`config.mk`:
```
export PLATFORM = asap7
export DESIGN_NAME = coherent_acc_buffer_flat
export DESIGN_NICKNAME = d
export VERILOG_FILES = /design/src/rtl/coherent_acc_buffer_pkg.sv /design/src/rtl/coherent_acc_buffer_if.sv /design/src/rtl/coherent_acc_buffer_acc_result_fifo.sv /design/src/rtl/coherent_acc_buffer.sv /design/src/flat_wrapper.sv
export SDC_FILE = /design/constraint.sdc
export NUM_CORES = 1
export LEC_CHECK = 0
export ABC_AREA = 1
export BUFFER_PORTS_ARGS = -buffer_cell BUFx2_ASAP7_75t_R
export CAP_MARGIN = 40
export CORE_ASPECT_RATIO = 1.1
export CORE_MARGIN = 1
export CORE_UTILIZATION = 50
export CORNER = BC
export CTS_CLUSTER_DIAMETER = 15
export CTS_CLUSTER_SIZE = 16
export DETAILED_ROUTE_END_ITERATION = 10
export PLACE_DENSITY_LB_ADDON = 0.08
export REMOVE_ABC_BUFFERS = 1
export SETUP_SLACK_MARGIN = 20.0
export SYNTH_ARGS = -nofsm -noshare
export SYNTH_HDL_FRONTEND = slang
export SYNTH_HIERARCHICAL = 1
export SYNTH_MINIMUM_KEEP_SIZE = 0
export SYNTH_SLANG_ARGS = --single-unit
```
`constraint.sdc`:
```
# times in ps, capacitances in fF
create_clock -name clk -period 1330 [get_ports clk]
set_input_delay 66.5 -clock clk [delete_from_list [all_inputs] [get_ports clk]]
set_output_delay 66.5 -clock clk [all_outputs]
set_load 1 [all_outputs]
```
`src/rtl/coherent_acc_buffer_pkg.sv`:
```
// Shared definitions for the coherent accumulation buffer: cor_index field layout,
// bank size, default widths and the signed saturating adder.
package coherent_acc_buffer_pkg;

    localparam int COR_IDX_MSB   = 4;
    localparam int COR_IDX_LSB   = 2;
    localparam int OW_BIT        = 1;
    localparam int NEW_BIT       = 0;
    localparam int NUM_COR       = 8;
    localparam int COR_W         = COR_IDX_MSB - COR_IDX_LSB + 1;
    localparam int CNT_W         = 5;
    localparam int DEFAULT_ACC_W = 21;
    localparam int SAT_W         = 32;

    typedef logic signed [SAT_W-1:0] sat_word_t;

    // Adds two sign-extended operands and clamps to the signed range of a w-bit word (w <= SAT_W).
    function automatic sat_word_t sat_add(input sat_word_t a, input sat_word_t b, input int unsigned w);
        logic signed [SAT_W:0] sum;
        logic signed [SAT_W:0] hi;
        logic signed [SAT_W:0] lo;
        sum = {a[SAT_W-1], a} + {b[SAT_W-1], b};
        hi  = ((SAT_W+1)'(1) << (w - 1)) - (SAT_W+1)'(1);
        lo  = ~hi;
        if (sum > hi) begin
            return hi[SAT_W-1:0];
        end else if (sum < lo) begin
            return lo[SAT_W-1:0];
        end
        return sum[SAT_W-1:0];
    endfunction

endpackage

```
`src/rtl/coherent_acc_buffer_if.sv`:
```
// Bus between the correlator dumping stage, the accumulation buffer and the
// measurement stage that drains completed coherent results.
interface coherent_acc_buffer_if #(
    parameter int ACC_W      = 21,
    parameter int FIFO_DEPTH = 4
);
    localparam int LVL_W = $clog2(FIFO_DEPTH) + 1;

    // Dump side has no backpressure: coherent_sum_valid is a one-cycle strobe taken every cycle.
    // Result side: an entry transfers on each clk edge where out_valid & out_ready; out_valid
    // never depends on out_ready, and the head entry holds stable until it is accepted.
    logic                    acc_clear;
    logic [4:0]              coherent_number;
    logic                    coherent_sum_valid;
    logic [4:0]              cor_index;
    logic signed [15:0]      i_coherent_sum;
    logic signed [15:0]      q_coherent_sum;
    logic                    out_valid;
    logic                    out_ready;
    logic [2:0]              out_cor;
    logic                    out_overwrite;
    logic signed [ACC_W-1:0] out_i;
    logic signed [ACC_W-1:0] out_q;
    logic [LVL_W-1:0]        fifo_level;
    logic                    fifo_overflow;

    modport master (
        output acc_clear, coherent_number, coherent_sum_valid, cor_index,
               i_coherent_sum, q_coherent_sum, out_ready,
        input  out_valid, out_cor, out_overwrite, out_i, out_q, fifo_level, fifo_overflow
    );

    modport slave (
        input  acc_clear, coherent_number, coherent_sum_valid, cor_index,
               i_coherent_sum, q_coherent_sum, out_ready,
        output out_valid, out_cor, out_overwrite, out_i, out_q, fifo_level, fifo_overflow
    );

endinterface

```
`src/rtl/coherent_acc_buffer_acc_result_fifo.sv`:
```
// Synchronous FIFO for completed coherent results; the head entry is held in a
// register so the consumer sees flop outputs.
module acc_result_fifo #(
    parameter  int WIDTH = 8,
    parameter  int DEPTH = 4,
    localparam int PTR_W = $clog2(DEPTH),
    localparam int LVL_W = PTR_W + 1
) (
    input  logic             clk,
    input  logic             rst_b,
    input  logic             push_i,
    input  logic [WIDTH-1:0] push_data_i,
    input  logic             pop_i,
    output logic             full_o,
    output logic             empty_o,
    output logic [LVL_W-1:0] level_o,
    output logic [WIDTH-1:0] head_o
);
    logic [WIDTH-1:0] mem_q [DEPTH];
    logic [PTR_W-1:0] wr_ptr_q;
    logic [PTR_W-1:0] rd_ptr_q;
    logic [LVL_W-1:0] level_q;
    logic [WIDTH-1:0] head_q;
    logic             push_en;
    logic             pop_en;

    assign empty_o = (level_q == '0);
    assign full_o  = (level_q == LVL_W'(DEPTH));
    assign pop_en  = pop_i & ~empty_o;
    // A push into a full FIFO is still taken when the head leaves on the same edge.
    assign push_en = push_i & (~full_o | pop_en);
    assign level_o = level_q;
    assign head_o  = head_q;

    always_ff @(posedge clk or negedge rst_b) begin
        if (!rst_b) begin
            wr_ptr_q <= '0;
            rd_ptr_q <= '0;
            level_q  <= '0;
            head_q   <= '0;
        end else begin
            if (push_en) begin
                wr_ptr_q <= wr_ptr_q + PTR_W'(1);
            end
            if (pop_en) begin
                rd_ptr_q <= rd_ptr_q + PTR_W'(1);
            end
            level_q <= level_q + LVL_W'(push_en) - LVL_W'(pop_en);
            // Next head is the second stored entry, or the incoming one when nothing else remains.
            if (pop_en && (level_q > LVL_W'(1))) begin
                head_q <= mem_q[rd_ptr_q + PTR_W'(1)];
            end else if (push_en && (empty_o || (pop_en && (level_q == LVL_W'(1))))) begin
                head_q <= push_data_i;
            end
        end
    end

    always_ff @(posedge clk) begin
        if (push_en) begin
            mem_q[wr_ptr_q] <= push_data_i;
        end
    end

endmodule

```
`src/rtl/coherent_acc_buffer.sv`:
```
// Per-correlator coherent accumulation over coherent_number dumps; completed
// periods are queued as {index, overwrite, I, Q} for the measurement stage.
module coherent_acc_buffer
    import coherent_acc_buffer_pkg::*;
#(
    parameter int ACC_W      = DEFAULT_ACC_W,
    parameter int FIFO_DEPTH = 4
) (
    input logic                  clk,
    input logic                  rst_b,
    coherent_acc_buffer_if.slave bus
);
    localparam int LVL_W   = $clog2(FIFO_DEPTH) + 1;
    localparam int ENTRY_W = COR_W + 1 + 2 * ACC_W;

    logic signed [ACC_W-1:0] acc_i_q [NUM_COR];
    logic signed [ACC_W-1:0] acc_q_q [NUM_COR];
    logic [CNT_W-1:0]        cnt_q   [NUM_COR];
    logic [NUM_COR-1:0]      ow_q;
    logic                    fifo_overflow_q;

    logic [COR_W-1:0]        k;
    logic                    first_sum;
    sat_word_t               base_i;
    sat_word_t               base_q;
    sat_word_t               sum_i_w;
    sat_word_t               sum_q_w;
    logic signed [ACC_W-1:0] sum_i_d;
    logic signed [ACC_W-1:0] sum_q_d;
    logic [CNT_W:0]          cnt_d;
    logic                    ow_d;
    logic [CNT_W:0]          period_len;
    logic                    done;
    logic                    push;
    logic                    pop;
    logic                    fifo_full;
    logic                    fifo_empty;
    logic [ENTRY_W-1:0]      push_data;
    logic [ENTRY_W-1:0]      head;
    logic [LVL_W-1:0]        level;

    assign k         = bus.cor_index[COR_IDX_MSB:COR_IDX_LSB];
    assign first_sum = bus.cor_index[NEW_BIT];

    // Single-cycle read-modify-write of entry k; a first-sum dump ignores whatever was stored.
    always_comb begin
        base_i     = first_sum ? '0 : sat_word_t'(acc_i_q[k]);
        base_q     = first_sum ? '0 : sat_word_t'(acc_q_q[k]);
        sum_i_w    = sat_add(base_i, sat_word_t'(bus.i_coherent_sum), ACC_W);
        sum_q_w    = sat_add(base_q, sat_word_t'(bus.q_coherent_sum), ACC_W);
        sum_i_d    = sum_i_w[ACC_W-1:0];
        sum_q_d    = sum_q_w[ACC_W-1:0];
        cnt_d      = first_sum ? (CNT_W+1)'(1) : ({1'b0, cnt_q[k]} + (CNT_W+1)'(1));
        ow_d       = bus.cor_index[OW_BIT] | (~first_sum & ow_q[k]);
        period_len = (bus.coherent_number == '0) ? (CNT_W+1)'(1) : {1'b0, bus.coherent_number};
        done       = (cnt_d >= period_len);
        push       = bus.coherent_sum_valid & ~bus.acc_clear & done;
        pop        = ~fifo_empty & bus.out_ready;
        push_data  = {k, ow_d, sum_i_d, sum_q_d};
    end

    always_ff @(posedge clk or negedge rst_b) begin
        if (!rst_b) begin
            for (int n = 0; n < NUM_COR; n++) begin
                acc_i_q[n] <= '0;
                acc_q_q[n] <= '0;
                cnt_q[n]   <= '0;
            end
            ow_q            <= '0;
            fifo_overflow_q <= 1'b0;
        end else if (bus.acc_clear) begin
            // A dump arriving with the clear is discarded along with the bank contents.
            for (int n = 0; n < NUM_COR; n++) begin
                acc_i_q[n] <= '0;
                acc_q_q[n] <= '0;
                cnt_q[n]   <= '0;
            end
            ow_q            <= '0;
            fifo_overflow_q <= 1'b0;
        end else begin
            if (bus.coherent_sum_valid) begin
                if (done) begin
                    acc_i_q[k] <= '0;
                    acc_q_q[k] <= '0;
                    cnt_q[k]   <= '0;
                    ow_q[k]    <= 1'b0;
                end else begin
                    acc_i_q[k] <= sum_i_d;
                    acc_q_q[k] <= sum_q_d;
                    cnt_q[k]   <= cnt_d[CNT_W-1:0];
                    ow_q[k]    <= ow_d;
                end
            end
            if (push && fifo_full && !pop) begin
                fifo_overflow_q <= 1'b1;
            end
        end
    end

    acc_result_fifo #(
        .WIDTH (ENTRY_W),
        .DEPTH (FIFO_DEPTH)
    ) u_fifo (
        .clk         (clk),
        .rst_b       (rst_b),
        .push_i      (push),
        .push_data_i (push_data),
        .pop_i       (pop),
        .full_o      (fifo_full),
        .empty_o     (fifo_empty),
        .level_o     (level),
        .head_o      (head)
    );

    assign bus.out_valid     = ~fifo_empty;
    assign bus.out_cor       = head[ENTRY_W-1 -: COR_W];
    assign bus.out_overwrite = head[2*ACC_W];
    assign bus.out_i         = head[2*ACC_W-1 -: ACC_W];
    assign bus.out_q         = head[ACC_W-1:0];
    assign bus.fifo_level    = level;
    assign bus.fifo_overflow = fifo_overflow_q;

endmodule
```
`src/flat_wrapper.sv`:
```
// flat-port wrapper written by rule: the top's interface ports become plain ports
module coherent_acc_buffer_flat import coherent_acc_buffer_pkg::*;
#(
    parameter int ACC_W      = DEFAULT_ACC_W,
    parameter int FIFO_DEPTH = 4
)
  (clk, rst_b, bus_acc_clear, bus_coherent_number, bus_coherent_sum_valid, bus_cor_index, bus_i_coherent_sum, bus_q_coherent_sum, bus_out_ready, bus_out_valid, bus_out_cor, bus_out_overwrite, bus_out_i, bus_out_q, bus_fifo_level, bus_fifo_overflow);
  coherent_acc_buffer_if #(.ACC_W(ACC_W), .FIFO_DEPTH(FIFO_DEPTH)) bus_i ();
  input logic clk;
  input logic rst_b;
  input wire logic [$bits(bus_i.acc_clear)-1:0] bus_acc_clear;
  input wire logic [$bits(bus_i.coherent_number)-1:0] bus_coherent_number;
  input wire logic [$bits(bus_i.coherent_sum_valid)-1:0] bus_coherent_sum_valid;
  input wire logic [$bits(bus_i.cor_index)-1:0] bus_cor_index;
  input wire logic [$bits(bus_i.i_coherent_sum)-1:0] bus_i_coherent_sum;
  input wire logic [$bits(bus_i.q_coherent_sum)-1:0] bus_q_coherent_sum;
  input wire logic [$bits(bus_i.out_ready)-1:0] bus_out_ready;
  output wire logic [$bits(bus_i.out_valid)-1:0] bus_out_valid;
  output wire logic [$bits(bus_i.out_cor)-1:0] bus_out_cor;
  output wire logic [$bits(bus_i.out_overwrite)-1:0] bus_out_overwrite;
  output wire logic [$bits(bus_i.out_i)-1:0] bus_out_i;
  output wire logic [$bits(bus_i.out_q)-1:0] bus_out_q;
  output wire logic [$bits(bus_i.fifo_level)-1:0] bus_fifo_level;
  output wire logic [$bits(bus_i.fifo_overflow)-1:0] bus_fifo_overflow;
  assign bus_i.acc_clear = bus_acc_clear;
  assign bus_i.coherent_number = bus_coherent_number;
  assign bus_i.coherent_sum_valid = bus_coherent_sum_valid;
  assign bus_i.cor_index = bus_cor_index;
  assign bus_i.i_coherent_sum = bus_i_coherent_sum;
  assign bus_i.q_coherent_sum = bus_q_coherent_sum;
  assign bus_i.out_ready = bus_out_ready;
  assign bus_out_valid = bus_i.out_valid;
  assign bus_out_cor = bus_i.out_cor;
  assign bus_out_overwrite = bus_i.out_overwrite;
  assign bus_out_i = bus_i.out_i;
  assign bus_out_q = bus_i.out_q;
  assign bus_fifo_level = bus_i.fifo_level;
  assign bus_fifo_overflow = bus_i.fifo_overflow;
  coherent_acc_buffer #(.ACC_W(ACC_W), .FIFO_DEPTH(FIFO_DEPTH)) u_core (.clk(clk), .rst_b(rst_b), .bus(bus_i));
endmodule
```
`asap7_excerpts/config.mk`:
```
# From asap7/config.mk (excerpt)
# The design's config.mk overrides what is set with ?=.
export DONT_USE_CELLS          = *x1p*_ASAP7* *xp*_ASAP7*
export DONT_USE_CELLS          += SDF* ICG*
export PLACE_DENSITY ?= 0.60
export MIN_ROUTING_LAYER       ?= M2
export MIN_CLK_ROUTING_LAYER   ?= M4
export MAX_ROUTING_LAYER       ?= M7
```
`asap7_excerpts/tech.lef`:
```
# From asap7/lef/asap7_tech_1x_201209.lef (excerpt)
LAYER M2
  TYPE ROUTING ;
  DIRECTION HORIZONTAL ;
  WIDTH 0.018 ;
  PITCH 0.045 0.036 ;
END M2
LAYER M3
  TYPE ROUTING ;
  DIRECTION VERTICAL ;
  PITCH 0.036 ;
  WIDTH 0.018 ;
END M3
LAYER M4
  TYPE ROUTING ;
  DIRECTION HORIZONTAL ;
  PITCH 0.048 ;
  WIDTH 0.024 ;
END M4
LAYER M5
  TYPE ROUTING ;
  DIRECTION VERTICAL ;
  PITCH 0.048 ;
  WIDTH 0.024 ;
END M5
LAYER M6
  TYPE ROUTING ;
  DIRECTION HORIZONTAL ;
  PITCH 0.064 ;
  WIDTH 0.032 ;
END M6
LAYER M7
  TYPE ROUTING ;
  DIRECTION VERTICAL ;
  PITCH 0.064 ;
  WIDTH 0.032 ;
  TYPE ROUTING ;
  DIRECTION VERTICAL ;
END M7
# From asap7/lef/asap7sc7p5t_28_R_1x_220121a.lef (excerpt)
SITE asap7sc7p5t
  CLASS CORE ;
  SIZE 0.054 BY 0.270 ;
END asap7sc7p5t
```
`asap7_excerpts/setRC.tcl`:
```
# From asap7/setRC.tcl (excerpt)
# kohm/um and fF/um, for estimates until the routed wires are extracted.
set_layer_rc -layer M2 -resistance 4.62311E-02 -capacitance 1.84542E-01
set_layer_rc -layer M3 -resistance 3.63251E-02 -capacitance 1.53955E-01
set_layer_rc -layer M4 -resistance 2.03083E-02 -capacitance 1.89434E-01
set_layer_rc -layer M5 -resistance 1.93005E-02 -capacitance 1.71593E-01
set_layer_rc -layer M6 -resistance 1.18619E-02 -capacitance 1.76146E-01
set_layer_rc -layer M7 -resistance 1.25311E-02 -capacitance 1.47030E-01
set_wire_rc -signal -resistance 3.23151E-02 -capacitance 1.73323E-01
set_wire_rc -clock -resistance 5.13971E-02 -capacitance 1.44549E-01
```
`asap7_excerpts/cells.lib`:
```
/* Excerpt of the cell library that the flow read, with its values unchanged. Cells: for some kinds
   of gate, the type with the most instances after synthesis (run 1). Some cells of the worst setup
   path after layout (run 1) are included. Delay tables are given for some arcs of that path. Units
   and nominal conditions, the same in each file, are given once. Other cells, attributes and tables
   are omitted. */
/* asap7/lib/NLDM/asap7sc7p5t_AO_RVT_FF_nldm_211120.lib.gz */
library (asap7sc7p5t_AO_RVT_FF_nldm_211120) {
  delay_model : table_lookup;
  capacitive_load_unit (1,ff);
  leakage_power_unit : "1pW";
  time_unit : "1ps";
  voltage_unit : "1V";
  nom_temperature : 0;
  nom_voltage : 0.77;
  operating_conditions (PVT_0P77V_0C) {
    process : 1;
    temperature : 0;
    voltage : 0.77;
  }
  lu_table_template (delay_template_7x7_x1) {
    variable_1 : input_net_transition;
    variable_2 : total_output_net_capacitance;
  }
  cell (AO21x1_ASAP7_75t_R) {
    area : 0.08748;
    pin (Y) {
      direction : output;
      function : "(A1 * A2) + (B)";
      timing () {
        related_pin : "A1";
        timing_sense : positive_unate;
        timing_type : combinational;
        cell_fall (delay_template_7x7_x1) {
          index_1 ("5, 10, 20, 40, 80, 160, 320");
          index_2 ("0.72, 1.44, 2.88, 5.76, 11.52, 23.04, 46.08");
          values ( \
            "14.2571, 16.4411, 20.2241, 27.1479, 40.5492, 67.1766, 120.356", \
            "15.7496, 17.9323, 21.7202, 28.649, 42.0583, 68.6894, 121.87", \
            "18.6259, 20.8265, 24.6215, 31.5558, 44.9752, 71.6158, 124.8", \
            "22.8343, 25.0844, 28.9883, 36.0342, 49.4996, 76.1285, 129.303", \
            "28.8652, 31.261, 35.103, 42.2648, 55.7363, 82.5066, 135.692", \
            "37.7409, 40.306, 44.4185, 51.5643, 65.0574, 91.8543, 145.171", \
            "51.3679, 54.197, 58.655, 65.942, 79.5256, 106.239, 159.547" \
          );
        }
      }
    }
    pin (A1) {
      direction : input;
      capacitance : 0.620008;
    }
    pin (A2) {
      direction : input;
      capacitance : 0.634173;
    }
    pin (B) {
      direction : input;
      capacitance : 0.634463;
    }
  }
}
/* asap7/lib/NLDM/asap7sc7p5t_INVBUF_RVT_FF_nldm_220122.lib.gz */
library (asap7sc7p5t_INVBUF_RVT_FF_nldm_211120) {
  cell (INVx1_ASAP7_75t_R) {
    area : 0.04374;
    leakage_power () {
      value : 32.6162;
    }
    pin (Y) {
      direction : output;
      function : "!A";
    }
    pin (A) {
      direction : input;
      capacitance : 0.683716;
    }
  }
}
/* asap7/lib/NLDM/asap7sc7p5t_OA_RVT_FF_nldm_211120.lib.gz */
library (asap7sc7p5t_OA_RVT_FF_nldm_211120) {
  cell (OAI21x1_ASAP7_75t_R) {
    area : 0.11664;
    leakage_power () {
      value : 91.5746;
    }
    pin (Y) {
      direction : output;
      function : "(!A1 * !A2) + (!B)";
    }
    pin (A1) {
      direction : input;
      capacitance : 1.23921;
    }
    pin (A2) {
      direction : input;
      capacitance : 1.07892;
    }
    pin (B) {
      direction : input;
      capacitance : 1.37889;
    }
  }
}
/* asap7/lib/NLDM/asap7sc7p5t_SIMPLE_RVT_FF_nldm_211120.lib.gz */
library (asap7sc7p5t_SIMPLE_RVT_FF_nldm_250407) {
  lu_table_template (delay_template_7x7) {
    variable_1 : input_net_transition;
    variable_2 : total_output_net_capacitance;
  }
  cell (NAND2x1_ASAP7_75t_R) {
    area : 0.08748;
    cell_leakage_power : 73.0228;
    leakage_power () {
      value : 73.0228;
    }
    pin (Y) {
      direction : output;
      function : "(!A) + (!B)";
    }
    pin (A) {
      direction : input;
      capacitance : 1.07898;
    }
    pin (B) {
      direction : input;
      capacitance : 1.08055;
    }
  }
  cell (NOR2x1_ASAP7_75t_R) {
    area : 0.08748;
    cell_leakage_power : 45.8729;
    leakage_power () {
      value : 45.8729;
    }
    pin (Y) {
      direction : output;
      function : "(!A * !B)";
      timing () {
        related_pin : "B";
        timing_sense : negative_unate;
        timing_type : combinational;
        cell_fall (delay_template_7x7) {
          index_1 ("5, 10, 20, 40, 80, 160, 320");
          index_2 ("0.72, 1.44, 2.88, 5.76, 11.52, 23.04, 46.08");
          values ( \
            "5.76459, 7.58798, 11.061, 17.8188, 31.1867, 57.8425, 111.108", \
            "7.09374, 9.07232, 12.5792, 19.3799, 32.7821, 59.4597, 112.744", \
            "8.81029, 11.4265, 15.6103, 22.5113, 35.9617, 62.696, 115.993", \
            "11.1162, 14.5169, 20.0074, 28.5541, 42.3803, 69.1332, 122.453", \
            "14.1667, 18.6409, 25.8586, 37.1815, 54.4579, 82.1005, 135.469", \
            "18.2503, 24.149, 33.5791, 48.4299, 71.3225, 106.142, 161.47", \
            "23.5388, 31.4111, 43.8414, 63.4648, 93.5587, 139.744, 209.659" \
          );
        }
      }
    }
    pin (A) {
      direction : input;
      capacitance : 1.08944;
    }
    pin (B) {
      direction : input;
      capacitance : 1.10419;
    }
  }
}
/* asap7/lib/NLDM/asap7sc7p5t_SEQ_RVT_FF_nldm_220123.lib */
library (asap7sc7p5t_SEQ_RVT_FF_nldm_220123) {
  cell (DFFASRHQNx1_ASAP7_75t_R) {
    area : 0.37908;
    leakage_power () {
      value : 190.671;
    }
    pin (QN) {
      direction : output;
      function : "IQN";
    }
    pin (CLK) {
      direction : input;
      capacitance : 0.503152;
    }
    pin (D) {
      direction : input;
      capacitance : 0.623429;
    }
    pin (RESETN) {
      direction : input;
      capacitance : 0.802909;
    }
    pin (SETN) {
      direction : input;
      capacitance : 1.16446;
    }
    ff (IQN,IQNN) {
      clear : "!SETN";
      clocked_on : "CLK";
      next_state : "!D";
      preset : "!RESETN";
    }
  }
}
```
## The excerpt's cells in the synthesized netlist (run 1)

Cells by type:

| cell | number | area of all instances (um^2) |
|---|---|---|
| NOR2x1 | 724 | 63.336 |
| OAI21x1 | 684 | 79.782 |
| NAND2x1 | 558 | 48.814 |
| INVx1 | 554 | 24.232 |
| DFFASRHQNx1 | 438 | 166.037 |
| AO21x1 | 180 | 15.746 |
| types not in the excerpt (37) | 1,393 | 188.592 |
| all cells | 4,531 | 586.539 |

## Cell delays on the worst setup path of the routed design (run 1)

With extracted wires. A load is pins plus wire; the timer also models wire resistance, so a delay can differ from the table's value at that load.

| start of the path | value |
|---|---|
| path kind | input port to flip-flop |
| input arrival | 66.5 ps |

Arc by arc:

| cell | arc | edge in and out | wire delay to the input (ps) | input transition (ps) | fanout | load capacitance (fF) | cell delay (ps) | output arrival (ps) |
|---|---|---|---|---|---|---|---|---|
| BUFx2 | A->Y | fall->fall | 0.1 | 0.3 | 18 | 24.35 | 30.7 | 97.3 |
| BUFx6f | A->Y | fall->fall | 14.0 | 83.1 | 19 | 28.25 | 30.7 | 142.0 |
| INVx3 | A->Y | fall->rise | 22.2 | 74.9 | 5 | 6.74 | 24.0 | 188.2 |
| BUFx16f | A->Y | rise->rise | 0.3 | 30.7 | 38 | 50.09 | 22.0 | 210.5 |
| NOR2x1 | B->Y | rise->fall | 22.6 | 76.7 | 5 | 6.68 | 38.9 | 271.9 |
| NAND2x1 | B->Y | fall->rise | 0.7 | 65.0 | 9 | 14.21 | 61.5 | 334.1 |
| NOR2x1 | B->Y | rise->fall | 2.1 | 113.7 | 1 | 0.71 | 15.8 | 352.1 |
| OR4x1 | A->Y | fall->fall | 0.1 | 20.7 | 1 | 2.17 | 30.7 | 382.8 |
| OAI21x1 | A2->Y | fall->rise | 0.5 | 18.1 | 3 | 3.33 | 17.4 | 400.8 |
| XOR2x2 | A->Y | rise->rise | 0.2 | 37.4 | 5 | 5.09 | 36.8 | 437.8 |
| NOR2x1 | A->Y | rise->fall | 0.3 | 20.5 | 4 | 3.16 | 17.6 | 455.7 |
| AO21x1 | A1->Y | fall->fall | 0.2 | 24.3 | 1 | 1.27 | 21.2 | 477.0 |
| AOI21x1 | B->Y | fall->rise | 0.1 | 10.2 | 2 | 1.94 | 12.3 | 489.4 |
| INVx1 | A->Y | rise->fall | 0.1 | 17.9 | 2 | 1.97 | 11.1 | 500.6 |
| AO21x1 | A1->Y | fall->fall | 0.1 | 14.3 | 1 | 2.33 | 21.4 | 522.2 |
| FAx1 | B->CON | fall->rise | 0.2 | 15.2 | 8 | 8.88 | 59.7 | 582.0 |
| NOR2x1 | A->Y | rise->fall | 0.3 | 120.9 | 17 | 22.06 | 90.5 | 672.8 |
| INVx1 | A->Y | fall->rise | 2.8 | 141.3 | 4 | 6.29 | 54.3 | 730.0 |
| OAI21x1 | B->Y | rise->fall | 0.3 | 69.6 | 1 | 1.21 | 16.6 | 746.8 |
| OAI21x1 | A2->Y | fall->rise | 0.1 | 20.3 | 9 | 13.13 | 39.8 | 786.8 |
| INVx1 | A->Y | rise->fall | 0.3 | 86.9 | 3 | 3.13 | 25.6 | 812.7 |
| INVx1 | A->Y | fall->rise | 0.1 | 33.9 | 3 | 4.16 | 23.4 | 836.2 |
| NOR2x1 | A->Y | rise->fall | 0.5 | 32.8 | 1 | 1.30 | 14.9 | 851.6 |
| AOI21x1 | B->Y | fall->rise | 0.1 | 20.5 | 1 | 1.40 | 13.8 | 865.5 |
| OAI21x1 | A2->Y | rise->fall | 0.2 | 21.1 | 1 | 0.70 | 8.4 | 874.1 |

| end of the path | value |
|---|---|
| data arrival time | 874.1 ps |
| data required time | 1,397.7 ps |
| setup slack | 523.5 ps |

==> flow_summary_export.csv, run 1 <==
group,metric,value,unit
run_status,status,"finished, final reports clean",
cts,numCtsBuffers,44,
worst_setup_path,critPathCapture,"u_core/u_fifo/head_o[40]$_DFFE_PN0P_",
logic_synthesis,yosysTopAreaCellShare,28.3,%
power_and_ir_drop,vdd_drop_max,4.17,mV
min_path,hp-class,"input pin to asynchronous set/reset pin",
logic_synthesis,async_flop_share,70.4,%
logic_synthesis,ys_top_cells_by_area,"DFFASRHQNx1 (28%), OAI21x1 (14%), NOR2x1 (11%), DFFHQNx1 (9.1%), NAND2x1 (8.3%)",
power_and_ir_drop,netSwitchingPower,0.000977,W
final_layout,layout.nets,4983,
drt,firstDrtPassIters,4,
timing,tightest_slew,300,ps
global_route,grt_pass1_vias,35189,
cts,cts_setup_buffers,0,
die,io_pins,98,
power_and_ir_drop,p_leak,339,nW
logic_synthesis,dominantRegCellSynth,"DFFASRHQNx1",
power_and_ir_drop,swShare,42.6,%
drt,drt_iter0_drc,693,
drt,via_per_inst,7.60,
cts,clk_pin_slew,12,ps
logic_synthesis,synthDistinctLibCells,43,
placed_design,dp_hpwl,9.43,mm
timing,rsz0062_at_grt,"no",
logic_synthesis,synth_area,587,µm²
worst_setup_path,slowest_stage,"NOR2x1",
cts,htree_levels,2,
worst_setup_path,r2r_end,"u_core/u_fifo/head_o[40]$_DFFE_PN0P_",
worst_setup_path,r2r_setup_slack,691,ps
power_and_ir_drop,p_per_area,3630,mW/mm²
power_and_ir_drop,p_clk_share,25.4,%
final_layout,final-seq-area,220,µm²
worst_setup_path,cp.buffers_inverters,8,
drt,vias,40159,
cts,post_cts_resize_count,0,
cts,cts_tree,"built",
timing,min_period_over_period,60.6,%
final_layout,drive_gt1_share,12.7,%
worst_setup_path,arrival,874,ps
global_route,overflow,0,
logic_synthesis,syn_avg_cell_area,0.129,µm²
global_route,grt_max_degree,108,
worst_setup_path,reg2regPathDepth,24,
die,start_util,50.5,%
final_layout,areaGrowthSynthToFinish,7.81,%
timing,setup_viol,0,
die,core_area,0.00116,mm²
final_layout,final_design_area_no_fill,632,µm²
drt,antenna_left,0,
logic_synthesis,synth_warnings,34,
worst_setup_path,endpoint_kind,"flip-flop",
placed_design,post_dp_cell_area,616,µm²
worst_setup_path,crit_type,"input pin to flip-flop",
power_and_ir_drop,internal_power,0.00132,W
logic_synthesis,ys_seq_elements,622,
worst_setup_path,cp-start-kind,"input pin",
worst_setup_path,critPathTopFamily,"simple AND/OR/NAND/NOR gates",
worst_setup_path,path_depth,25,
timing,relSlewSlack,6.11,%
cts,clock_sinks,622,
worst_setup_path,reg2reg_from,"u_core/acc_i_q[63]$_DFFE_PN0P_",
worst_setup_path,required,1398,ps
die,fp-row-count,132,
logic_synthesis,yosysSeqAreaShare,37.5,%
timing,slew_viol_final,0,
die,die_area,0.00131,mm²
power_and_ir_drop,comb_power_share,41.8,%
worst_setup_path,cp_common_cell,"NOR2x1",
logic_synthesis,syn_inst,4531,
timing,setup_tns,0,ps
worst_setup_path,cpPeakStageDelay,91,ps
cts,cts_hold_buf,1,
drt,routedWlPerCell,2.71,µm
timing,period_needed,806,ps
timing,hold_viol_final,0,
power_and_ir_drop,power_frac_seq,32.9,%
final_layout,fillers,6378,
cts,insertion_delay,79,ps
global_route,grt_pass1_wl,21.2,mm
cts,cts-root-buf,"BUFx8",
timing,fmax,1.24,GHz
timing,skew,8.88,ps
worst_setup_path,setup.worst_path.start,"bus_cor_index[3]",
flow_run,drv_cap,0,
placed_design,gp_congestion,0.569,
die,die_w,34.7,µm
drt,wl,14.3,mm
logic_synthesis,yosys.area.top_type,"DFFASRHQNx1",
cts,cts_buffer_depth,3,
die,dieHeight,37.9,µm
global_route,grtUsageTotal,13.0,%
placed_design,portBuffers,97,
drt,drc,0,
timing,fin_hold_ws,9.39,ps
worst_setup_path,crit_fanout,38,
final_layout,num_antenna_cells,0,
final_layout,multiInputGateArea,318,µm²
## sequential cells by signal, indices dropped and copies added, names as in the netlist
| signal | count |
|---|---|
| u_core/ow_q | 8 |
| u_core/u_fifo/wr_ptr_q | 2 |
| u_core/acc_q_q | 168 |
| u_core/u_fifo/level_o | 3 |
| u_core/u_fifo/head_o | 46 |
| u_core/u_fifo/rd_ptr_q | 2 |
| u_core/acc_i_q | 168 |
| u_core/u_fifo/mem_q | 184 |
| u_core/cnt_q | 40 |
| u_core/bus.fifo_overflow | 1 |
## worst reg2reg max path, stage delays in order, from the launching register on
cell and delay [ps]:
DFFASRHQNx1 39, INVx1 12, NOR2x1 10, OR3x1 26, NAND2x1 15, OAI21x1 11
NOR2x1 26, FAx1 28, MAJx2 26, OAI21x1 18, NAND3x1 11, NAND2x1 14
AOI21x1 12, INVx1 12, AO21x1 19, FAx1 81, NOR2x1 67, INVx1 57
OAI21x1 17, OAI21x1 40, INVx1 26, INVx1 24, NOR2x1 15, AOI21x1 14
OAI21x1 9
## metrics by stage
step                std cells  utilization, %  setup slack, ps  total power, W
finish                   5283            54.4              524         0.00229
global route             5283            54.4              513         0.00237
CTS                      5279            54.3              529         0.00230
detailed placement       5212            53.0              450         0.00172
global placement         5169            52.0              429         0.00170
floorplan                4695               -              148         0.00161
## synthesized netlist by cell type, types with 3 or more instances
| master | n |
|---|---|
| AND2x2 | 44 |
| AND3x1 | 23 |
| AO21x1 | 180 |
| AO221x1 | 4 |
| AO22x1 | 7 |
| AOI211x1 | 8 |
| AOI21x1 | 336 |
| AOI22x1 | 14 |
| BUFx2 | 192 |
| BUFx3 | 45 |
| BUFx4f | 13 |
| BUFx6f | 20 |
| DFFASRHQNx1 | 438 |
| DFFHQNx1 | 184 |
| FAx1 | 4 |
| INVx1 | 554 |
| INVx2 | 21 |
| INVx3 | 4 |
| NAND2x1 | 558 |
| NAND2x2 | 13 |
| NAND3x1 | 15 |
| NAND3x2 | 3 |
| NOR2x1 | 724 |
| NOR2x2 | 8 |
| NOR3x1 | 92 |
| OA21x2 | 29 |
| OAI21x1 | 684 |
| OAI22x1 | 50 |
| OR2x2 | 163 |
| OR3x1 | 4 |
| OR4x1 | 7 |
| XNOR2x2 | 3 |
| XOR2x2 | 70 |
## per-layer routing
layer  track usage [%]  vias to the layer above  wire, µm
M1                   -                    14682         -
M2                32.5                    23139      5560
M3                27.4                     2207      7250
M4                2.09                      129      1350
M5                1.09                        2       143
M6                   0                        0         3
M7                   0                        -         0
## worst min-delay path by stage
stage	depth (start not counted)	to
after floorplan	1	u_core/acc_i_q[155]$_DFFE_PN0P_
after global placement	1	u_core/acc_i_q[117]$_DFFE_PN0P_
after detailed placement	1	u_core/acc_i_q[117]$_DFFE_PN0P_
after CTS	2	u_core/cnt_q[20]$_DFFE_PN0P_
after global routing	2	u_core/cnt_q[18]$_DFFE_PN0P_
final	2	u_core/cnt_q[18]$_DFFE_PN0P_
## cell usage in the layout (no fill, tap or decap), types with 65 or more instances in the layout
| cell type | n |
|---|---|
| NAND2x1 | 556 |
| NOR3x1 | 92 |
| XOR2x2 | 70 |
| INVx1 | 551 |
| OAI21x1 | 684 |
| DFFASRHQNx1 | 438 |
| DFFHQNx1 | 184 |
| NOR2x1 | 722 |
| BUFx16f | 65 |
| BUFx2 | 114 |
| OR2x2 | 163 |
| TIEHIx1 | 438 |
| AOI21x1 | 336 |
| AO21x1 | 180 |
## power by group through the flow
stage / clock network (W) / registers, W / logic [W]
after detailed placement: 0 / 0.000769 / 0.000952
after global routing: 0.000607 / 0.000759 / 0.00100
after CTS: 0.000586 / 0.000755 / 0.000954
final: 0.000582 / 0.000754 / 0.000958
after global placement: 0 / 0.000768 / 0.000933
after floorplan: 0 / 0.000796 / 0.000815
## area by class of cell
| class | instances | share of cell area [%] |
|---|---|---|
| well taps | 331 | 1.53 |
| clock inverters | 2 | 0.0461 |
| multi-input cells | 3054 | 50.4 |
| clock buffers | 64 | 2.40 |
| inverters | 581 | 4.11 |
| flip-flops and latches | 622 | 34.7 |
| tie cells | 438 | 3.03 |
| repair buffers | 191 | 3.78 |
## cell families (layout without fill, tap and decap cells)
family / count (synthesis) / in the layout / share of synthesized area [%]
buffers and inverters: 853 / 838 / 8.27
other: 2 / 438 / 0.0149
flip-flops: 622 / 622 / 37.5
AND/OR/NAND/NOR: 1657 / 1657 / 26.4
adder cells (fa/ha/maj): 6 / 6 / 0.184
AO/OA/AOI/OAI: 1318 / 1318 / 25.7
XOR/XNOR: 73 / 73 / 2.00
(Power assumes the default switching activity.)
==> inputs of run 2 (changes only) <==
--- a/config.mk
+++ b/config.mk
@@ -5,7 +5,7 @@
 export SDC_FILE = /design/constraint.sdc
 export NUM_CORES = 1
 export LEC_CHECK = 0
-export ABC_AREA = 1
+export ABC_AREA = 0
 export BUFFER_PORTS_ARGS = -buffer_cell BUFx2_ASAP7_75t_R
 export CAP_MARGIN = 40
 export CORE_ASPECT_RATIO = 1.1
==> constraint.sdc (replaced) <==
# times in ps, capacitances in fF
create_clock -name clk -period 650 [get_ports clk]
set_input_delay 32.5 -clock clk [delete_from_list [all_inputs] [get_ports clk]]
set_output_delay 32.5 -clock clk [all_outputs]
set_load 1 [all_outputs]
==> flow_summary_export.csv, run 2 <==
group,metric,value,unit
run_status,status,"finished, final reports clean",
logic_synthesis,syn_inst,3367,
timing,rsz0062_at_grt,"no",
final_layout,top_register,"u_core/u_fifo/mem_q",
placed_design,placed_cells,3999,
cts,clk_pin_slew,13,ps
final_layout,num_antenna_cells,0,
cts,post_cts_resize_count,0,
drt,antenna_left,0,
drt,vias,36879,
die,fp-row-count,122,
drt,wl_m3,7.26,mm
worst_setup_path,cp_common_cell,"OA21x2",
final_layout,largest_registers,"u_core/u_fifo/mem_q: 184 flops, u_core/acc_i_q: 168 flops, u_core/acc_q_q: 168 flops",
timing,relSlewSlack,5.23,%
power_and_ir_drop,p_per_area,8920,mW/mm²
drt,routedWlPerCell,3.48,µm
cts,htree_levels,2,
worst_setup_path,r2r_end,"u_core/u_fifo/head_o[23]$_DFFE_PN0P_",
die,die_w,32.1,µm
global_route,grt_pass1_vias,31732,
flow_run,drv_cap,0,
worst_setup_path,arrival,634,ps
drt,drt_iter0_drc,1009,
placed_design,dp_hpwl,9.13,mm
worst_setup_path,cp.buffers_inverters,3,
worst_setup_path,cp-start-kind,"flip-flop",
die,start_util,50.4,%
min_path,hold_start,"bus_out_ready",
worst_setup_path,r2r_setup_slack,74,ps
timing,setup_slack,74.2,ps
worst_setup_path,crit_fanout,16,
global_route,grtUsageTotal,14.7,%
logic_synthesis,synth_area,500,µm²
min_path,hold_path_depth,5,
die,die_area,0.00113,mm²
placed_design,pre_cts_ws,29.3,ps
logic_synthesis,async_flop_share,70.4,%
die,dieHeight,35.2,µm
worst_setup_path,reg2reg_from,"u_core/acc_i_q[1]$_DFFE_PN0P_",
final_layout,layout_common_cells,"DFFASRHQNx1 (438), TIEHIx1 (438), INVx1 (397), OAI22x1 (361), AO21x1 (271)",
logic_synthesis,yosysTopAreaCellShare,33.2,%
drt,wl,14.2,mm
worst_setup_path,reg2regPathDepth,21,
timing,tightest_slew,303,ps
final_layout,layout.nets,3803,
logic_synthesis,dominantRegCellSynth,"DFFASRHQNx1",
drt,via_per_inst,9.04,
drt,firstDrtPassIters,4,
placed_design,gp_congestion,0.604,
worst_setup_path,cpPeakStageDelay,92,ps
timing,hold_viol_final,0,
worst_setup_path,required,708,ps
cts,numCtsBuffers,44,
logic_synthesis,synth_warnings,34,
worst_setup_path,slowest_stage,"FAx1",
final_layout,areaGrowthSynthToFinish,7.51,%
timing,period_needed,576,ps
die,io_pins,98,
drt,drc,0,
cts,cts_buffer_depth,3,
logic_synthesis,ys_seq_elements,622,
global_route,grt_max_degree,101,
power_and_ir_drop,p_leak,269,nW
logic_synthesis,ys_top_cells_by_area,"DFFASRHQNx1 (33%), DFFHQNx1 (11%), OAI22x1 (11%), AO21x1 (4.8%), OA211x2 (3.6%)",
logic_synthesis,syn_avg_cell_area,0.148,µm²
cts,clock_sinks,622,
logic_synthesis,yosysSeqAreaShare,44.0,%
final_layout,largest_register_ff_count,184,
final_layout,drive_gt1_share,25.0,%
logic_synthesis,post-synth-top-count-cell,"DFFASRHQNx1",
global_route,grt_pass1_wl,20.4,mm
logic_synthesis,synthDistinctLibCells,57,
worst_setup_path,worstPathCellList,"NAND2x1 > OA211x2 > NOR2x1 > AOI21x1 > AND2x2 > FAx1 > INVx1 > MAJx2 > OAI21x1 > OA21x2 > OA21x2 > OA31x2 > OAI21x1 > AO21x1 > FAx1 > BUFx6f > OR2x2 > AO21x1 > INVx1 > OA21x2 > AO22x2",
min_path,holdPathEnd,"u_core/u_fifo/rd_ptr_q[0]$_DFFE_PN0P_",
worst_setup_path,crit_type,"flip-flop to flip-flop",
timing,setup_viol,0,
worst_setup_path,path_depth,21,
logic_synthesis,netlist_top_cells_count,"DFFASRHQNx1 (438), INVx1 (398), OAI22x1 (361)",
global_route,overflow,0,
timing,min_period_over_period,88.6,%
logic_synthesis,yosys.area.top_type,"DFFASRHQNx1",
cts,cts-root-buf,"BUFx8",
drt,wl_m4,1.81,mm
cts,insertion_delay,79,ps
worst_setup_path,endpoint_kind,"flip-flop",
die,core_area,991,µm²
timing,slew_viol_final,0,
timing,fmax,1.74,GHz
drt,m2Wirelength,4.85,mm
worst_setup_path,critPathTopFamily,"compound AO/OA/AOI/OAI gates",
placed_design,portBuffers,97,
final_layout,layout.cells.non_filler,4078,
min_path,hp-class,"input pin to flip-flop",
power_and_ir_drop,vdd_drop_max,5.31,mV
cts,cts_tree,"built",
timing,skew,9.60,ps
power_and_ir_drop,power.total,0.00479,W
[run 2: cell types whose count changed after synthesis, sizes merged, moves of 152 or more]
cell | before | now
AOI21 | 336 | 121
OA211 | 1 | 153
INV | 581 | 402
OAI22 | 50 | 361
NAND2 | 571 | 181
NOR2 | 732 | 44
OAI21 | 684 | 25
[run 2: tightest hold or removal path: cells and delay by family]
family,cells,cell delay [ps]
AND/OR/NAND/NOR,2,35
AO/OA/AOI/OAI,1,7
buffers and inverters,2,24
[run 2: routing by layer]
| metal | vias up | global-route usage, % | part of all wire [%] |
|---|---|---|---|
| M1 | 12230 | - | - |
| M2 | 21355 | 33.9 | 34 |
| M3 | 3031 | 31.6 | 51 |
| M4 | 259 | 3.81 | 13 |
| M5 | 4 | 2.12 | 2.0 |
| M6 | 0 | 0 | 0.0070 |
| M7 | - | 0 | 0 |
[run 2: logic make-up after synthesis]
family          share of synthesized area, %
compound gates                          31.4
xor+xnor                                2.77
fa+ha+maj                               1.08
flops                                   44.0
simple gates                            11.9
buf+inv                                 8.84
other cells                           0.0175
[run 2: area by class of cell]
cell class,count,area (µm²)
fillers,4973,454
clock buffers,64,15.2
tie cells,438,19.2
inverters,402,17.7
repair buffers,213,20.3
clock inverters,2,0.292
well taps,306,8.92
flip-flops and latches,622,220
multi-input cells,2031,236
[run 2: where the power goes]
| part | internal (W) | switching (W) | total (W) |
|---|---|---|---|
| logic | 0.000845 | 0.00100 | 0.00184 |
| clock network | 0.000644 | 0.000538 | 0.00118 |
| registers | 0.00156 | 0.000204 | 0.00176 |
| total | 0.00305 | 0.00174 | 0.00479 |
[run 2: stage by stage]
stage	utilization, %	hold slack [ps]	TNS, ps	area (µm²)
2_1_floorplan	-	15.6	-53013	492
3_3_place_gp	52.4	37.9	0	519
3_5_place_dp	52.5	37.9	0	520
4_1_cts	54.2	2.72	0	537
5_1_grt	54.2	6.85	0	537
6_report	54.2	7.69	0	537
[run 2: worst max path at each step]
stage	slack, ps	endpoint	start
global route	60	u_core/u_fifo/head_o[23]$_DFFE_PN0P_	u_core/acc_i_q[85]$_DFFE_PN0P_
detailed placement	29	u_core/u_fifo/head_o[23]$_DFFE_PN0P_	bus_cor_index[2]
finish	74	u_core/u_fifo/head_o[23]$_DFFE_PN0P_	u_core/acc_i_q[1]$_DFFE_PN0P_
floorplan	-236	u_core/u_fifo/mem_q[3][0]$_DFFE_PP_	bus_cor_index[4]
global placement	36	u_core/u_fifo/head_o[39]$_DFFE_PN0P_	bus_cor_index[4]
CTS	82	u_core/u_fifo/head_o[23]$_DFFE_PN0P_	u_core/acc_i_q[43]$_DFFE_PN0P_
[run 2: repair_timing]
| action | 4_1_cts | 5_1_grt |
|---|---|---|
| hold buffers | 12 | 0 |
| endpoints found under the hold margin | 139 | 0 |
| setup buffers | 0 | 0 |
==> inputs of run 3 (changes only) <==
--- a/config.mk
+++ b/config.mk
@@ -15,7 +15,7 @@
 export CTS_CLUSTER_DIAMETER = 15
 export CTS_CLUSTER_SIZE = 16
 export DETAILED_ROUTE_END_ITERATION = 10
-export PLACE_DENSITY_LB_ADDON = 0.08
+export PLACE_DENSITY = 0.75
 export REMOVE_ABC_BUFFERS = 1
 export SETUP_SLACK_MARGIN = 20.0
 export SYNTH_ARGS = -nofsm -noshare
==> constraint.sdc (replaced) <==
# times in ps, capacitances in fF
create_clock -name clk -period 620 [get_ports clk]
set_input_delay 31 -clock clk [delete_from_list [all_inputs] [get_ports clk]]
set_output_delay 31 -clock clk [all_outputs]
set_load 1 [all_outputs]
==> flow_summary_export.csv, run 3 (synthesized netlist as in run 2, its figures left out) <==
group,metric,value,unit
timing,skew,10.9,ps
timing,rsz0062_at_grt,"no",
die,fp-row-count,122,
drt,via_per_inst,8.87,
drt,drc,0,
min_path,hold_start,"bus_acc_clear",
timing,hold_viol_final,0,
placed_design,dp_hpwl,8.53,mm
worst_setup_path,cp_common_cell,"OA21x2",
timing,period_needed,547,ps
placed_design,portBuffers,97,
drt,wl,13.2,mm
final_layout,top_register,"u_core/u_fifo/mem_q",
drt,vias,36224,
drt,drt_iter0_drc,1045,
worst_setup_path,cp-start-kind,"input pin",
die,die_area,0.00113,mm²
placed_design,pre_cts_ws,21.2,ps
power_and_ir_drop,internal_power,0.00321,W
worst_setup_path,required,677,ps
min_path,hp-class,"input pin to flip-flop",
die,dieHeight,35.2,µm
power_and_ir_drop,vdd_drop_max,6.24,mV
power_and_ir_drop,swShare,36.0,%
worst_setup_path,crit_type,"input pin to flip-flop",
cts,insertion_delay,78,ps
timing,setup_viol,0,
worst_setup_path,reg2reg_from,"u_core/acc_i_q[1]$_DFFE_PN0P_",
drt,routedWlPerCell,3.24,µm
final_layout,areaGrowthSynthToFinish,7.74,%
worst_setup_path,slowest_stage,"FAx1",
timing,tightest_slew,299,ps
worst_setup_path,cp.buffers_inverters,4,
placed_design,gp_congestion,0.604,
timing,relSlewSlack,6.41,%
worst_setup_path,cpPeakStageDelay,79,ps
cts,htree_levels,2,
final_layout,layout_common_cells,"DFFASRHQNx1 (438), TIEHIx1 (438), INVx1 (397), OAI22x1 (361), AO21x1 (271)",
cts,cts_tree,"built",
cts,numCtsBuffers,44,
power_and_ir_drop,p_clk_share,24.7,%
die,core_area,991,µm²
timing,setup_slack,73.2,ps
timing,slew_viol_final,0,
timing,fmax,1.83,GHz
power_and_ir_drop,p_leak,271,nW
power_and_ir_drop,power.total,0.00501,W
min_path,hold_path_depth,5,
global_route,grt_pass1_wl,19.3,mm
timing,min_period_over_period,88.2,%
global_route,grt_pass1_vias,31243,
run_status,status,"finished, final reports clean",
worst_setup_path,endpoint_kind,"flip-flop",
power_and_ir_drop,power_frac_seq,36.9,%
worst_setup_path,arrival,604,ps
power_and_ir_drop,comb_power_share,38.4,%
min_path,holdPathEnd,"u_core/cnt_q[21]$_DFFE_PN0P_",
cts,cts_setup_buffers,0,
cts,clk_pin_slew,14,ps
worst_setup_path,critPathTopFamily,"compound AO/OA/AOI/OAI gates",
worst_setup_path,r2r_end,"u_core/u_fifo/head_o[23]$_DFFE_PN0P_",
global_route,grt_max_degree,103,
timing,setup_tns,0,ps
die,die_w,32.1,µm
worst_setup_path,reg2regPathDepth,20,
drt,wl_m3,6.74,mm
drt,wl_m4,2.02,mm
worst_setup_path,path_depth,21,
worst_setup_path,r2r_setup_slack,74,ps
die,start_util,50.4,%
worst_setup_path,crit_fanout,20,
flow_run,drv_cap,0,
drt,firstDrtPassIters,6,
worst_setup_path,worstPathCellList,"BUFx3 > INVx2 > OR3x1 > AND4x1 > AOI21x1 > AND2x2 > FAx1 > INVx1 > MAJx2 > OAI21x1 > OA21x2 > OA21x2 > OA31x2 > OAI21x1 > AO21x1 > FAx1 > OR2x2 > AO21x1 > INVx1 > OA21x2 > AO22x2",
cts,cts_buffer_depth,3,
cts,cts-root-buf,"BUFx8",
final_layout,drive_gt1_share,25.1,%
power_and_ir_drop,p_per_area,9310,mW/mm²
power_and_ir_drop,netSwitchingPower,0.00180,W
global_route,grtUsageTotal,13.7,%
drt,m2Wirelength,4.18,mm
drt,antenna_left,0,
cts,clock_sinks,622,
final_layout,largest_register_ff_count,184,
final_layout,layout.nets,3808,
final_layout,num_antenna_cells,0,
die,io_pins,98,
global_route,overflow,0,
final_layout,largest_registers,"u_core/u_fifo/mem_q: 184 flops, u_core/acc_i_q: 168 flops, u_core/acc_q_q: 168 flops",
[run 3: cell type report]
class / count / area [µm²]
clock buffers: 63 / 15.1
clock inverters: 2 / 0.292
fillers: 4907 / 452
inverters: 402 / 17.7
multi-input cells: 2031 / 236
flip-flops and latches: 622 / 220
well taps: 306 / 8.92
tie cells: 438 / 19.2
repair buffers: 218 / 21.5
[run 3: power by group through the flow]
| stage | clock [W] | combinational [W] | sequential, W |
|---|---|---|---|
| 3_5_place_dp | 0 | 0.00190 | 0.00188 |
| 2_1_floorplan | 0 | 0.00161 | 0.00193 |
| 5_1_grt | 0.00128 | 0.00200 | 0.00186 |
| 6_report | 0.00124 | 0.00193 | 0.00185 |
| 3_3_place_gp | 0 | 0.00185 | 0.00188 |
| 4_1_cts | 0.00123 | 0.00190 | 0.00185 |
[run 3: per-stage QoR]
stage	cells	util [%]	area [µm²]	hold WS (ps)
global placement	3995	52.4	519	37.7
CTS	4082	54.3	538	3.07
floorplan	3493	-	492	14.1
finish	4082	54.3	538	9.53
detailed placement	4004	52.7	522	37.9
global route	4082	54.3	538	4.83
[run 3: layer usage]
metal	part of all wire [%]	vias to the layer above	track usage, %
M2	32	20504	31.5
M5	2.1	11	2.01
M7	0	-	0.00983
M4	15	248	3.81
M1	-	12237	-
M3	51	3224	29.3
M6	0.053	0	0
[run 3: worst min-delay path, cell delays in order]
cell     delay (ps)
BUFx2            10
BUFx2            19
BUFx2            19
AOI21x1           6
BUFx2            13
[run 3: repair_timing]
action | CTS | global route
setup endpoints to repair | 0 | 0
hold endpoints to repair | 115 | 0
hold buffers | 13 | 0
[run 3: worst max-delay path by stage]
stage                              startpoint                                    to  slack, ps
2_1_floorplan                bus_cor_index[4]   u_core/u_fifo/mem_q[3][0]$_DFFE_PP_       -264
3_3_place_gp                 bus_cor_index[2]  u_core/u_fifo/head_o[23]$_DFFE_PN0P_         24
3_5_place_dp                 bus_cor_index[2]  u_core/u_fifo/head_o[23]$_DFFE_PN0P_         21
4_1_cts        u_core/acc_i_q[85]$_DFFE_PN0P_  u_core/u_fifo/head_o[23]$_DFFE_PN0P_         83
5_1_grt        u_core/acc_i_q[85]$_DFFE_PN0P_  u_core/u_fifo/head_o[29]$_DFFE_PN0P_         61
6_report                     bus_cor_index[2]  u_core/u_fifo/head_o[23]$_DFFE_PN0P_         73
